**config.mk**
```make
export PLATFORM = ihp-sg13g2
export DESIGN_NAME = validator_multi
export DESIGN_NICKNAME = d
export VERILOG_FILES = /design/src/rtl/validator_pkg.sv /design/src/rtl/val_tol_compare.sv /design/src/rtl/validator_multi.sv
export SDC_FILE = /design/constraint.sdc
export NUM_CORES = 1
export LEC_CHECK = 0
export ABC_AREA = 1
export BUFFER_PORTS_ARGS = -buffer_cell sg13g2_buf_2
export CORE_AREA = 24 24 114 161
export DETAILED_ROUTE_END_ITERATION = 8
export DIE_AREA = 0 0 138 185
export PLACE_DENSITY = 0.72
export SYNTH_ARGS = -nofsm -noshare
export SYNTH_HDL_FRONTEND = slang
export SYNTH_SLANG_ARGS = --single-unit
```
**constraint.sdc**
```tcl
create_clock -name clk -period 3.3 [get_ports clk]
set_input_delay 0.165 -clock clk [delete_from_list [all_inputs] [get_ports clk]]
set_output_delay 0.165 -clock clk [all_outputs]
set_load 0.01 [all_outputs]
```
**src/rtl/validator_pkg.sv**
```systemverilog
// Shared types and summary status codes for the multi-word result validator.
package validator_pkg;

    typedef enum logic [3:0] {
        VAL_IDLE,
        VAL_WAIT_DUT,
        VAL_READ_EXP,
        VAL_WAIT_DATA,
        VAL_COMPARE,
        VAL_WR_STATUS,
        VAL_WR_PASSCNT,
        VAL_WR_FIRSTFAIL,
        VAL_DONE
    } val_state_t;

    localparam logic [15:0] STATUS_PASS    = 16'h55AA;
    localparam logic [15:0] STATUS_FAIL    = 16'hDEAD;
    localparam logic [15:0] STATUS_TIMEOUT = 16'hBEEF;

endpackage

```
**src/rtl/val_tol_compare.sv**
```systemverilog
// Combinational tolerance compare: pass when |a - b| <= TOLERANCE, signed or unsigned.
module val_tol_compare #(
    parameter int DATA_WIDTH = 16,
    parameter int SIGNED_CMP = 1,
    parameter int TOLERANCE  = 0
) (
    input  logic [DATA_WIDTH-1:0] a,
    input  logic [DATA_WIDTH-1:0] b,
    output logic                  pass
);

    localparam logic [DATA_WIDTH:0] TOL_V = (DATA_WIDTH+1)'(TOLERANCE);

    logic [DATA_WIDTH:0] ax, bx, diff, mag;

    // One extra bit makes the difference exact for both signed and unsigned operands.
    always_comb begin
        ax   = {(SIGNED_CMP != 0) ? a[DATA_WIDTH-1] : 1'b0, a};
        bx   = {(SIGNED_CMP != 0) ? b[DATA_WIDTH-1] : 1'b0, b};
        diff = ax - bx;
        mag  = diff[DATA_WIDTH] ? (~diff + 1'b1) : diff;
        pass = (mag <= TOL_V);
    end

endmodule

```
**src/rtl/validator_multi.sv**
```systemverilog
// Multi-word DUT result validator: fetches expected words from memory, compares within
// a tolerance and writes a status / pass-count / first-fail summary back to memory.
module validator_multi
    import validator_pkg::*;
#(
    parameter int ADDR_WIDTH     = 11,
    parameter int DATA_WIDTH     = 16,
    parameter int NUM_WORDS      = 8,
    parameter int EXP_BASE_ADDR  = 512,
    parameter int RES_BASE_ADDR  = 1000,
    parameter int MEM_LATENCY    = 1,
    parameter int TOLERANCE      = 0,
    parameter int SIGNED_CMP     = 1,
    parameter int TIMEOUT_CYCLES = 1024
) (
    input  logic                  clk,
    input  logic                  reset,
    input  logic                  start,
    input  logic                  dut_valid,
    input  logic [DATA_WIDTH-1:0] dut_data,
    output logic                  dut_ready,
    output logic [ADDR_WIDTH-1:0] address_out,
    output logic                  rd_en,
    output logic                  wr_en,
    input  logic [DATA_WIDTH-1:0] mem_data_out,
    output logic [DATA_WIDTH-1:0] data_to_mem,
    output logic                  busy,
    output logic                  val_done,
    output logic                  all_pass
);

    localparam int CW = $clog2(NUM_WORDS + 1);
    localparam int TW = (TIMEOUT_CYCLES > 1) ? $clog2(TIMEOUT_CYCLES) : 1;
    localparam logic [CW-1:0] NW_V     = CW'(NUM_WORDS);
    localparam logic [CW-1:0] LAST_IDX = CW'(NUM_WORDS - 1);
    localparam logic [TW-1:0] TO_LAST  = TW'((TIMEOUT_CYCLES > 0) ? TIMEOUT_CYCLES - 1 : 0);

    if (DATA_WIDTH < 16 || NUM_WORDS < 1 || MEM_LATENCY < 1) begin : g_bad_param
        $error("validator_multi: DATA_WIDTH>=16, NUM_WORDS>=1, MEM_LATENCY>=1 required");
    end
    if (EXP_BASE_ADDR + NUM_WORDS - 1 >= 2**ADDR_WIDTH || RES_BASE_ADDR + 2 >= 2**ADDR_WIDTH) begin : g_bad_range
        $error("validator_multi: expected or summary region exceeds address space");
    end
    if (!(EXP_BASE_ADDR + NUM_WORDS - 1 < RES_BASE_ADDR || RES_BASE_ADDR + 2 < EXP_BASE_ADDR)) begin : g_bad_overlap
        $error("validator_multi: expected and summary regions overlap");
    end

    val_state_t state, state_next;

    logic [CW-1:0]         idx, pass_cnt, first_fail;
    logic [TW-1:0]         to_cnt;
    logic                  timed_out;
    logic [DATA_WIDTH-1:0] dut_reg;
    logic [MEM_LATENCY:0]  vld_pipe;
    logic                  cmp_pass, to_expire, lat_last;
    logic [15:0]           status_word;
    logic [ADDR_WIDTH-1:0] exp_addr;

    val_tol_compare #(
        .DATA_WIDTH (DATA_WIDTH),
        .SIGNED_CMP (SIGNED_CMP),
        .TOLERANCE  (TOLERANCE)
    ) u_cmp (
        .a    (dut_reg),
        .b    (mem_data_out),
        .pass (cmp_pass)
    );

    // vld_pipe[k] is high k cycles after the read strobe; bit MEM_LATENCY marks the compare cycle.
    assign lat_last  = vld_pipe[MEM_LATENCY-1];
    assign to_expire = (TIMEOUT_CYCLES != 0) && (to_cnt == TO_LAST);
    assign exp_addr  = ADDR_WIDTH'(EXP_BASE_ADDR) + ADDR_WIDTH'(idx);

    always_comb begin
        if (timed_out)
            status_word = STATUS_TIMEOUT;
        else if (first_fail != NW_V)
            status_word = STATUS_FAIL;
        else
            status_word = STATUS_PASS;
    end

    always_ff @(posedge clk) begin
        if (reset)
            state <= VAL_IDLE;
        else
            state <= state_next;
    end

    always_comb begin
        state_next  = state;
        dut_ready   = 1'b0;
        rd_en       = 1'b0;
        wr_en       = 1'b0;
        address_out = '0;
        data_to_mem = '0;
        busy        = 1'b1;
        val_done    = 1'b0;
        case (state)
            VAL_IDLE: begin
                busy = 1'b0;
                if (start)
                    state_next = VAL_WAIT_DUT;
            end
            VAL_WAIT_DUT: begin
                dut_ready = 1'b1;
                if (dut_valid)
                    state_next = VAL_READ_EXP;
                else if (to_expire)
                    state_next = VAL_WR_STATUS;
            end
            VAL_READ_EXP: begin
                rd_en       = 1'b1;
                address_out = exp_addr;
                state_next  = lat_last ? VAL_COMPARE : VAL_WAIT_DATA;
            end
            VAL_WAIT_DATA: begin
                if (lat_last)
                    state_next = VAL_COMPARE;
            end
            VAL_COMPARE: begin
                state_next = (idx == LAST_IDX) ? VAL_WR_STATUS : VAL_WAIT_DUT;
            end
            VAL_WR_STATUS: begin
                wr_en       = 1'b1;
                address_out = ADDR_WIDTH'(RES_BASE_ADDR);
                data_to_mem = DATA_WIDTH'(status_word);
                state_next  = VAL_WR_PASSCNT;
            end
            VAL_WR_PASSCNT: begin
                wr_en       = 1'b1;
                address_out = ADDR_WIDTH'(RES_BASE_ADDR + 1);
                data_to_mem = DATA_WIDTH'(pass_cnt);
                state_next  = VAL_WR_FIRSTFAIL;
            end
            VAL_WR_FIRSTFAIL: begin
                wr_en       = 1'b1;
                address_out = ADDR_WIDTH'(RES_BASE_ADDR + 2);
                data_to_mem = DATA_WIDTH'(first_fail);
                state_next  = VAL_DONE;
            end
            VAL_DONE: begin
                busy       = 1'b0;
                val_done   = 1'b1;
                state_next = VAL_IDLE;
            end
            default: begin
                busy       = 1'b0;
                state_next = VAL_IDLE;
            end
        endcase
    end

    always_ff @(posedge clk) begin
        if (reset) begin
            idx        <= '0;
            pass_cnt   <= '0;
            first_fail <= NW_V;
            to_cnt     <= '0;
            timed_out  <= 1'b0;
            dut_reg    <= '0;
            vld_pipe   <= '0;
            all_pass   <= 1'b0;
        end else begin
            vld_pipe <= {vld_pipe[MEM_LATENCY-1:0], state_next == VAL_READ_EXP};

            if (state == VAL_IDLE && start) begin
                idx        <= '0;
                pass_cnt   <= '0;
                first_fail <= NW_V;
                timed_out  <= 1'b0;
                all_pass   <= 1'b0;
            end

            // Timeout window restarts each time a new word is awaited.
            if (state_next == VAL_WAIT_DUT && state != VAL_WAIT_DUT)
                to_cnt <= '0;
            else if (state == VAL_WAIT_DUT)
                to_cnt <= to_cnt + 1'b1;

            if (state == VAL_WAIT_DUT && dut_valid)
                dut_reg <= dut_data;

            if (state == VAL_WAIT_DUT && !dut_valid && to_expire)
                timed_out <= 1'b1;

            if (vld_pipe[MEM_LATENCY]) begin
                if (cmp_pass)
                    pass_cnt <= pass_cnt + 1'b1;
                else if (first_fail == NW_V)
                    first_fail <= idx;
                if (idx != LAST_IDX)
                    idx <= idx + 1'b1;
            end

            if (state == VAL_WR_FIRSTFAIL)
                all_pass <= !timed_out && (pass_cnt == NW_V);
        end
    end

endmodule
```
# --- Yosys cells after proc, flatten, opt, wreduce, memory -nomap -nowiden ---
# Index checks and enable logic that the tools add are counted.
classes:
  add_sub_neg: 6
  magnitude_cmp: 1
  n_eq_ne: 17
  n_mux: 30
  n_bitwise: 1
  reduce_logical: 14
ops:
  columns: ["cell", "count"]
  rows:
  - ["4-bit 2-to-1 mux", 14]
  - ["16-bit case mux with 3 select lines", 1]
  - ["11-bit case mux with 4 select lines", 1]
  - ["16-bit 2-to-1 mux", 2]
  - ["4-bit case mux with 8 select lines", 1]
  - ["4-bit by 3-bit == test with 1-bit output (second input constant)", 5]
  - ["17-bit by 1-bit adder with 17-bit output (second input constant)", 1]
  - ["17-bit by 1-bit <= comparator with 1-bit output (second input constant)", 1]
  - ["17-bit 2-to-1 mux", 1]
  - ["17-bit NOT", 1]
  - ["16-bit by 16-bit subtractor with 17-bit output", 1]
  - ["4-bit by 2-bit == test with 1-bit output (second input constant)", 3]
  - ["4-bit == test (second input constant)", 3]
  - ["10-bit by 4-bit adder with 11-bit output (first input constant)", 1]
  - ["10-bit by 1-bit adder with 10-bit output (second input constant)", 1]
  - ["10-bit == test (second input constant)", 1]
  - ["4-bit by 1-bit adder with 4-bit output (second input constant)", 2]
  - ["4-bit by 1-bit == test with 1-bit output (second input constant)", 2]
  - ["1-bit 2-to-1 mux", 8]
  - ["7-bit OR reduction", 1]
  - ["1-bit logical AND", 6]
  - ["3-bit 2-to-1 mux", 2]
  - ["4-bit zero test", 1]
  - ["4-bit by 1-bit inequality test with 1-bit output (second input constant)", 1]
  - ["6 further kinds", 8]
word_totals:
  regBits: 46
  input_bits: 36
  out_inout_bits: 33
  word_cells: 78

# --- Depth between registers and ports, before layout ---
# Gate-level depths: netlist of the first run.
depth:
  word_depth: 7
  mapped_depth: 30
  mapped_depth_nobuf: 30

# --- Cells and area by module ---
# A second synthesis of the first run with hierarchy kept.
hier_totals:
  cells_unflattened: 469
  hier_area_um2: 5807.7
modules_own_cells:
  columns: ["module", "n_inst", "cells_each", "area_each_um2", "seq_area_each_um2"]
  rows:
  - ["validator_multi", 1, 299, 4339.9, 2253.5]
  - ["val_tol_compare", 1, 170, 1467.7, 0.0]

# --- Worst setup path before layout of the first run ---
# No wires, ideal clock.
synth_path:
  path_type: "register to register"
  from: "register dut_reg[1]"
  to: "register pass_cnt[3]"
  setup_ns: 0.120
  arrival_ns: 1.926
  required_time_ns: 3.180
  path_slack_ns: 1.255
  stages_incl_launch_ff: 28
  n_path_buf: 1
  period_less_slack_ns: 2.045
  cell_sequence: "dfrbpq_1 > nor2_2 > nor2_2 > nand2_2 > nand2_2 > nand2_2 > nand3_1 > nand3_1 > nand2_2 > nand3_1 > nand2_2 > nand2_2 > nand2_2 > nand4_1 > nand2_1 > nand2_2 > nand2_2 > nand2_2 > buf_8 > nand2_2 > xnor2_1 > nand3_1 > nor2_2 > nand3_1 > nand2_2 > nand2_1 > nand2_1 > nor2b_2"
synth_via:
  elab_chain_len: 7
synth_lines:
  columns: ["item", "line_no", "source"]
  rows:
  - ["start: declaration", "validator_multi.sv:53", "logic [DATA_WIDTH-1:0] dut_reg;"]
  - ["start signal: assignment", "validator_multi.sv:182", "dut_reg <= dut_data;"]
  - ["16-bit by 16-bit subtractor with 17-bit output (*)", "val_tol_compare.sv:20", "diff = ax - bx;"]
  - ["17-bit NOT", "val_tol_compare.sv:21", "mag = diff[DATA_WIDTH] ? (~diff + 1'b1) : diff;"]
  - ["17-bit by 1-bit adder with 17-bit output", "val_tol_compare.sv:21", null]
  - ["17-bit 2-to-1 mux (*)", "val_tol_compare.sv:21", null]
  - ["17-bit by 1-bit <= comparator with 1-bit output (*)", "val_tol_compare.sv:22", "pass = (mag <= TOL_V);"]
  - ["4-bit 2-to-1 mux (*)", "validator_multi.sv:188", "if (cmp_pass)"]
  - ["4-bit 2-to-1 mux (*)", "validator_multi.sv:187", "if (vld_pipe[MEM_LATENCY]) begin"]
  - ["end signal: assignment", "validator_multi.sv:189", "pass_cnt <= pass_cnt + 1'b1;"]
  - ["end: declaration", "validator_multi.sv:50", "logic [CW-1:0] idx, pass_cnt, first_fail;"]
# Mark *: on every way between the ends. The rest lies on a longest branch, timed or not.
# A chain may end at the register's enable or synchronous reset.

# --- Final worst setup path of the first run ---
# Same ends and word-level chain as after synthesis.

==> results of run 1 <==
## where the power goes
group	total, W	internal (W)	switching (W)
clock	0.000221	0.000102	0.000119
sequential	0.000786	0.000777	0.00000965
combinational	0.000209	0.0000797	0.000129
## per-layer routing
layer | vias up | track usage (%) | routed length [um]
Metal5 | - | 0 | 0
Metal4 | 0 | 0 | 343
Metal3 | 64 | 8.45 | 4180
Metal2 | 1283 | 18.2 | 6870
Metal1 | 1709 | - | -
## worst max-delay path: cells and delay by family, from the launching register on
family | cells | cell delay, ns
buf+inv | 2 | 0.30
flops | 1 | 0.22
simple gates | 27 | 1.80
## logic make-up (layout without fill, tap and decap cells)
group / count (synthesis) / count (layout)
xor gates and xnor gates: 20 / 20
AOI/OAI and AO/OA: 74 / 74
other: 2 / 49
DFF: 46 / 46
and+or+nand+nor: 245 / 245
buffers and inverters: 92 / 155
## how the worst max path moves through the flow
stage	start	to	slack (ns)	cells past startpoint
final	dut_reg[1]	pass_cnt[3]	0.88	29
after global routing	dut_reg[1]	pass_cnt[1]	0.58	28
after CTS	dut_reg[1]	pass_cnt[3]	0.86	29
after detailed placement	mem_data_out[1]	pass_cnt[3]	0.84	31
after global placement	mem_data_out[0]	pass_cnt[3]	0.92	30
after floorplan	dut_reg[1]	pass_cnt[3]	1.25	27
## cell usage after synthesis
cell type	instances	area [um2]
nand2_1	83	602
inv_1	63	343
nor2_1	57	414
dfrbpq_1	46	2250
a21oi_1	34	308
o21ai_1	32	290
nand3_1	29	263
buf_1	23	167
nand2_2	20	218
nor3_1	14	127
xnor2_1	14	203
nand2b_1	11	99.8
nor2_2	9	98.0
nor2b_1	8	72.6
a22oi_1	6	65.1
xor2_1	6	87.1
and2_1	3	27.2
inv_2	3	21.8
nand4_1	3	32.7
nor4_1	3	32.7
a21o_1	2	25.4
and3_1	2	25.4
nor2b_2	2	25.4
buf_2	1	9.07
buf_8	1	23.6
inv_4	1	10.9
nor3_2	1	16.3
tiehi	1	7.26
tielo	1	7.26
## layout make-up
| cell class | count | area [um2] | area share [%] |
|---|---|---|---|
| Sequential cell | 46 | 2250 | 33.0 |
| Inverter | 67 | 376 | 5.49 |
| Tie cell | 49 | 356 | 5.20 |
| Timing Repair Buffer | 77 | 677 | 9.90 |
| Clock inverter | 2 | 10.9 | 0.159 |
| Clock buffer | 9 | 131 | 1.91 |
| Multi-Input combinational cell | 339 | 3030 | 44.4 |
## stage by stage
| stage | area [um2] | total power [W] | instances |
|---|---|---|---|
| 2_1_floorplan | 6220 | 0.000953 | 526 |
| 4_1_cts | 6840 | 0.00123 | 589 |
| 6_report | 6840 | 0.00122 | 589 |
| 3_3_place_gp | 6700 | 0.00100 | 578 |
| 5_1_grt | 6840 | 0.00128 | 589 |
| 3_5_place_dp | 6700 | 0.00100 | 578 |
==> impl_metrics.json, run 1 <==
{
  "hpwl_um": 9740,
  "critPathKind": "flop to flop",
  "end_kind": "flop",
  "layout_common_cells": "nand2_1 (83), inv_1 (65), buf_2 (65)",
  "vias": 3056,
  "cpMostUsedCell": "nand2_2",
  "hold_start": "reset",
  "yosys.area_share.simple_pct": 35.0,
  "cp_max_fo": 8,
  "wl_per_cell_um": 19.3,
  "reg2reg_to": "pass_cnt[3]",
  "viasPerCell": 5.19,
  "track_usage_pct": 6.34,
  "max_freq_ghz": 0.413,
  "grt_max_degree": 9,
  "synth_comb_area_leader": "simple AND/OR/NAND/NOR gates",
  "synthXorXnorAreaFrac_pct": 4.94,
  "whs_path_depth": 2,
  "drtIter0Drc": 139,
  "regToRegSetupSlack_ns": 0.88,
  "htreeDepth": 3,
  "ys_types": 29,
  "portBuffers": 65,
  "synth.area.mux_share_pct": 0,
  "finalClockSkew_ns": 0.00642,
  "ant_nets": 0,
  "final_util_pct": 57.6,
  "hp-class": "input port to flop",
  "cts_hold_buf": 0,
  "largest_reg_flops": 16,
  "drtPass1Iterations": 4,
  "fp-row-count": 35,
  "crit_required_ns": 3.41,
  "postCtsSetupBuffers": 0,
  "ios": 69,
  "status": "finished, final reports clean",
  "ir_worst_vdd_mv": 2.53,
  "grt_pass1_vias": 3060,
  "cts_tree": "done",
  "dieArea_um2": 25500,
  "die_y_um": 185,
  "timing.final.ws_setup_ns": 0.877,
  "worstReg2RegStart": "dut_reg[1]",
  "cts_buffer_depth": 2,
  "cts_inserted_buffers": 9,
  "hold_end": "timed_out",
  "hold_viol_final": 0,
  "start_util_pct": 49.5,
  "slew_headroom_pct": 84.2,
  "place_ws_ns": 0.843,
  "powerDensity_nw_per_um2": 178,
  "p_leak_nw": 334,
  "cts.sinks": 46,
  "reg2regPathDepth": 29,
  "final_nets": 625,
  "die_w_um": 138,
  "area_growth_pct": 16.3,
  "clkTransAtPathRegs_ns": 0.05,
  "cts_resized": 0,
  "drive_gt1_share_pct": 18.7,
  "layout_commonest_cell": "nand2_1",
  "synth-seq-area-share_pct": 38.3,
  "syn-cell-area_um2": 5880,
  "fin_crit_ns": 2.42,
  "finalSetupViolations": 0,
  "overflow": 0,
  "grt_pass1_wl_um": 18600,
  "antenna_found_initial": 0,
  "synth-seq-cells": 46,
  "fillers": 719,
  "drv_cap": 0,
  "num_tap_cells": 0,
  "cp.arrival_ns": 2.53,
  "avgSynthCellArea_um2": 12.3,
  "worst_hold_slack_ns": 0.123,
  "cts_root_buffer": "buf_4",
  "worstMarginPinSlew_ns": 0.397,
  "slowest_delay_ns": 0.22,
  "core_region_area_um2": 11900,
  "wl_um": 11400,
  "diodes": 0,
  "crit_path_start_kind": "flop",
  "insertion_delay_ns": 0.23,
  "cpMaxStageDelayCell": "dfrbpq_1",
  "drc_errors": 0,
  "drv_fanout": 0,
  "tns_ns": 0,
  "ys_warn_count": 1,
  "synth_compound_area_share_pct": 11.7,
  "synth_cells": 479,
  "routabilityCongestion": 0.518,
  "grt_setup_unrepaired": "no",
  "period_share_pct": 73.4,
  "slew_viol_final": 0
}
No activity file was read; power rests on OpenSTA's default activity.
==> run 2: changes to the inputs <==
- clock period: 3.3 -> 2.38 ns (I/O delays scaled with it)
==> impl_metrics.json, run 2 (synthesis results as in run 1) <==
{
  "status": "finished, final reports clean",
  "grt_pass1_vias": 3016,
  "die_w_um": 138,
  "tns_ns": 0,
  "cp.arrival_ns": 2.44,
  "slew_viol_final": 0,
  "crit_path_start_kind": "flop",
  "vias": 3149,
  "viasPerCell": 5.18,
  "cts_hold_buf": 0,
  "wl_metal3_um": 4310,
  "regToRegSetupSlack_ns": 0.05,
  "wl_um": 12100,
  "routabilityCongestion": 0.529,
  "antenna_found_initial": 0,
  "hold_viol_final": 0,
  "powerDensity_nw_per_um2": 246,
  "multi_input_area_um2": 3120,
  "end_kind": "flop",
  "htreeDepth": 3,
  "wl_metal2_um": 7440,
  "top_layer_used": "Metal4",
  "whs_path_depth": 2,
  "drive_gt1_share_pct": 22.9,
  "finalPower_w": 0.00174,
  "max_freq_ghz": 0.430,
  "num_tap_cells": 0,
  "fin_crit_ns": 2.33,
  "start_util_pct": 49.5,
  "cts.sinks": 46,
  "fin_area_um2": 7090,
  "track_usage_pct": 6.53,
  "p_leak_nw": 322,
  "fillers": 709,
  "final_util_pct": 59.7,
  "drv_cap": 0,
  "reg2regPathDepth": 27,
  "layout_common_cells": "nand2_1 (70), buf_2 (69), inv_1 (64)",
  "worstReg2RegStart": "dut_reg[2]",
  "wl_per_cell_um": 19.8,
  "fp-row-count": 35,
  "cp_max_fo": 3,
  "portBuffers": 65,
  "drtPass1Iterations": 4,
  "wl_metal4_um": 304,
  "crit_required_ns": 2.49,
  "regArea_um2": 2260,
  "timing.final.ws_setup_ns": 0.0531,
  "cts_tree": "done",
  "grt_max_degree": 9,
  "worstMarginPinSlew_ns": 0.396,
  "clkTransAtPathRegs_ns": 0.05,
  "period_share_pct": 97.8,
  "dieArea_um2": 25500,
  "final_nets": 644,
  "cts_buffer_depth": 2,
  "layout_commonest_cell": "nand2_1",
  "hold_start": "reset",
  "diodes": 0,
  "area_growth_pct": 20.6,
  "overflow": 0,
  "finalClockSkew_ns": 0.00679,
  "grt_pass1_wl_um": 19000,
  "finalSetupViolations": 0,
  "critPathKind": "flop to flop",
  "placed_area_um2": 6720,
  "drv_fanout": 0,
  "core_region_area_um2": 11900,
  "die_y_um": 185,
  "hp-class": "input port to flop",
  "hpwl_um": 9910,
  "slew_headroom_pct": 84.2,
  "largest_reg_flops": 16,
  "place_ws_ns": -0.0113,
  "cts_root_buffer": "buf_4",
  "grt_setup_unrepaired": "yes",
  "cts_inserted_buffers": 9,
  "drtIter0Drc": 118,
  "insertion_delay_ns": 0.23,
  "ir_worst_vdd_mv": 3.03,
  "reg2reg_to": "pass_cnt[3]",
  "ant_nets": 0,
  "hold_end": "state[1]",
  "drc_errors": 0,
  "ios": 69
}
run 2: cell type report:
class | count | area share [%]
Clock inverter | 2 | 0.154
Tie cell | 49 | 5.02
Inverter | 67 | 5.33
Sequential cell | 46 | 31.9
Timing Repair Buffer | 96 | 11.8
Multi-Input combinational cell | 339 | 44.0
Clock buffer | 9 | 1.84
run 2: routing by layer:
layer	vias to the layer above	global-route usage [%]
Metal1	1747	-
Metal3	65	8.41
Metal2	1337	19.1
Metal5	-	0
Metal4	0	0
run 2: stage by stage:
step                      std cells  hold slack, ns
after CTS                       595          0.0638
after global placement          581           0.281
final                           608          0.0770
after floorplan                 526           0.258
after detailed placement        581           0.288
after global routing            608          0.0607
run 2: worst max path at each step:
| stage | from | to | slack, ns | depth (start not counted) |
|---|---|---|---|---|
| 5_1_grt | dut_reg[0] | pass_cnt[3] | -0.14 | 27 |
| 3_3_place_gp | dut_reg[1] | pass_cnt[1] | 0.06 | 27 |
| 6_report | dut_reg[2] | pass_cnt[3] | 0.05 | 27 |
| 3_5_place_dp | dut_reg[1] | pass_cnt[3] | -0.01 | 27 |
| 2_1_floorplan | dut_reg[1] | pass_cnt[3] | 0.33 | 27 |
| 4_1_cts | dut_reg[1] | pass_cnt[3] | 0.02 | 30 |
run 2: critical path, cell delays in order (launching register included):
cell and delay, ns:
dfrbpq_2 0.20, nor2_2 0.04, nor2_2 0.07, nand2_2 0.05, nand2_2 0.03, nand2_2 0.05
nand3_1 0.06, nand3_1 0.11, nand2_2 0.06, nand3_1 0.10, nand2_2 0.06, nand2_2 0.05
nand2_2 0.04, nand4_1 0.13, nand2_1 0.08, nand2_2 0.07, nand2_2 0.04, nand2_2 0.08
buf_8 0.09, nand2_2 0.03, xnor2_1 0.13, nand3_1 0.13, nor2_2 0.09, nand3_1 0.15
nand2_2 0.07, nand2_1 0.05, nand2_1 0.05, nor2b_2 0.09
run 2: power breakdown:
group,total (W),internal [W],switching (W)
clock,0.000319,0.000142,0.000177
sequential,0.00109,0.00108,0.0000131
combinational,0.000332,0.000131,0.000200
total,0.00174,0.00135,0.000391
run 2: repair_timing:
item | 4_1_cts | 5_1_grt
endpoints found under the hold margin | 0 | 0
pin swaps | 2 | 19
setup buffers | 3 | 13
resized for setup | 1 | 28
endpoints found under the setup margin | 3 | 8
==> run 3: changes to the inputs <==
- BUFFER_PORTS_ARGS: -buffer_cell sg13g2_buf_2 -> -buffer_cell sg13g2_buf_1
==> impl_metrics.json, run 3 (synthesis results as in run 1) <==
{
  "cts.sinks": 46,
  "fp-row-count": 35,
  "grt_max_degree": 9,
  "track_usage_pct": 6.78,
  "largest_reg_flops": 16,
  "cp.arrival_ns": 2.44,
  "critPathKind": "flop to flop",
  "drive_gt1_share_pct": 10.0,
  "antenna_found_initial": 0,
  "period_share_pct": 97.8,
  "num_tap_cells": 0,
  "place_ws_ns": 0.0126,
  "crit_path_start_kind": "flop",
  "whs_path_depth": 3,
  "wl_metal3_um": 4350,
  "vias": 3182,
  "drv_fanout": 0,
  "grt_pass1_wl_um": 19400,
  "grt_setup_unrepaired": "yes",
  "ir_worst_vdd_mv": 1.84,
  "slew_viol_final": 0,
  "wl_per_cell_um": 20.3,
  "core_region_area_um2": 11900,
  "start_util_pct": 49.5,
  "ios": 69,
  "grt_pass1_vias": 3033,
  "worst_hold_slack_ns": 0.0824,
  "slowest_delay_ns": 0.21,
  "cpMaxStageDelayCell": "dfrbpq_2",
  "cts_hold_buf": 0,
  "diodes": 0,
  "wl_um": 12300,
  "cts_buffer_depth": 2,
  "cts_root_buffer": "buf_4",
  "wl_metal4_um": 692,
  "insertion_delay_ns": 0.24,
  "dieArea_um2": 25500,
  "cp_max_fo": 4,
  "p_leak_nw": 333,
  "max_freq_ghz": 0.429,
  "portBuffers": 65,
  "tns_ns": 0,
  "end_kind": "flop",
  "cts_inserted_buffers": 9,
  "drc_errors": 0,
  "finalClockSkew_ns": 0.00939,
  "htreeDepth": 3,
  "hpwl_um": 10100,
  "fin_crit_ns": 2.33,
  "reg2reg_to": "pass_cnt[1]",
  "layout_commonest_cell": "buf_1",
  "wl_metal2_um": 7260,
  "hold_viol_final": 0,
  "drtPass1Iterations": 4,
  "worstSetupStartpoint": "dut_reg[1]",
  "status": "finished, final reports clean",
  "regToRegSetupSlack_ns": 0.05,
  "area_growth_pct": 17.7,
  "powerDensity_nw_per_um2": 250,
  "die_y_um": 185,
  "drv_cap": 0,
  "cts_tree": "done",
  "layout_common_cells": "buf_1 (92), nand2_1 (77), inv_1 (65)",
  "worstReg2RegStart": "dut_reg[1]",
  "routabilityCongestion": 0.525,
  "slew_headroom_pct": 84.6,
  "reg2regPathDepth": 26,
  "cpMostUsedCell": "nand2_2",
  "hold_end": "dut_reg[0]",
  "hp-class": "input port to flop",
  "clkTransAtPathRegs_ns": 0.05,
  "hold_start": "dut_data[0]",
  "final_nets": 643,
  "viasPerCell": 5.24,
  "ant_nets": 0,
  "overflow": 0,
  "timing.final.ws_setup_ns": 0.0516,
  "drtIter0Drc": 233,
  "finalSetupViolations": 0,
  "die_w_um": 138,
  "top_layer_used": "Metal4",
  "crit_required_ns": 2.49,
  "worstMarginPinSlew_ns": 0.387
}
## run 3: changes by cell type in the layout (fill, tap and decap cells not counted), sizes merged
cell,previous run,this run
buf,105,104
## run 3: worst max path at each step
stage | endpoint | slack [ns] | cells past startpoint
floorplan | pass_cnt[3] | 0.33 | 27
global placement | pass_cnt[3] | 0.03 | 29
detailed placement | pass_cnt[1] | 0.01 | 26
CTS | pass_cnt[1] | 0.02 | 26
global route | pass_cnt[2] | -0.18 | 27
finish | pass_cnt[1] | 0.05 | 26
## run 3: critical path: cells and delay by family, from the launching register on
kind / cells / cell delay (ns)
XOR/XNOR: 1 / 0.11
AND/OR/NAND/NOR: 24 / 1.77
flip-flops: 1 / 0.21
buffers and inverters: 1 / 0.11
## run 3: layout make-up
type,count,area (um2)
Fill cell,691,4960
Clock inverter,2,10.9
Sequential cell,46,2260
Tie cell,49,356
Timing Repair Buffer,95,700
Clock buffer,9,131
Inverter,67,376
Multi-Input combinational cell,339,3080
## run 3: per-layer routing
layer	GRT usage, %	vias to the layer above
Metal1	-	1747
Metal2	20.2	1336
Metal3	8.33	99
Metal4	0.201	0
Metal5	0	-
## run 3: timing repair
item	CTS	global route
setup endpoints to repair	2	8
setup buffers	1	12
gates resized for setup	0	16
pin swaps	2	11
## run 3: metrics by stage
step,cells,util (%),area (um2),total power [W]
after floorplan,526,-,6220,0.00132
after global placement,583,55.7,6620,0.00139
after detailed placement,583,55.7,6620,0.00139
after CTS,595,57.0,6760,0.00172
after global routing,607,58.2,6910,0.00181
final,607,58.2,6910,0.00173
## run 3: where the power goes
part           internal (W)  switching, W  total, W
clock              0.000142      0.000184  0.000327
sequential          0.00108     0.0000135   0.00109
combinational      0.000118      0.000194  0.000312
total               0.00134      0.000392   0.00173
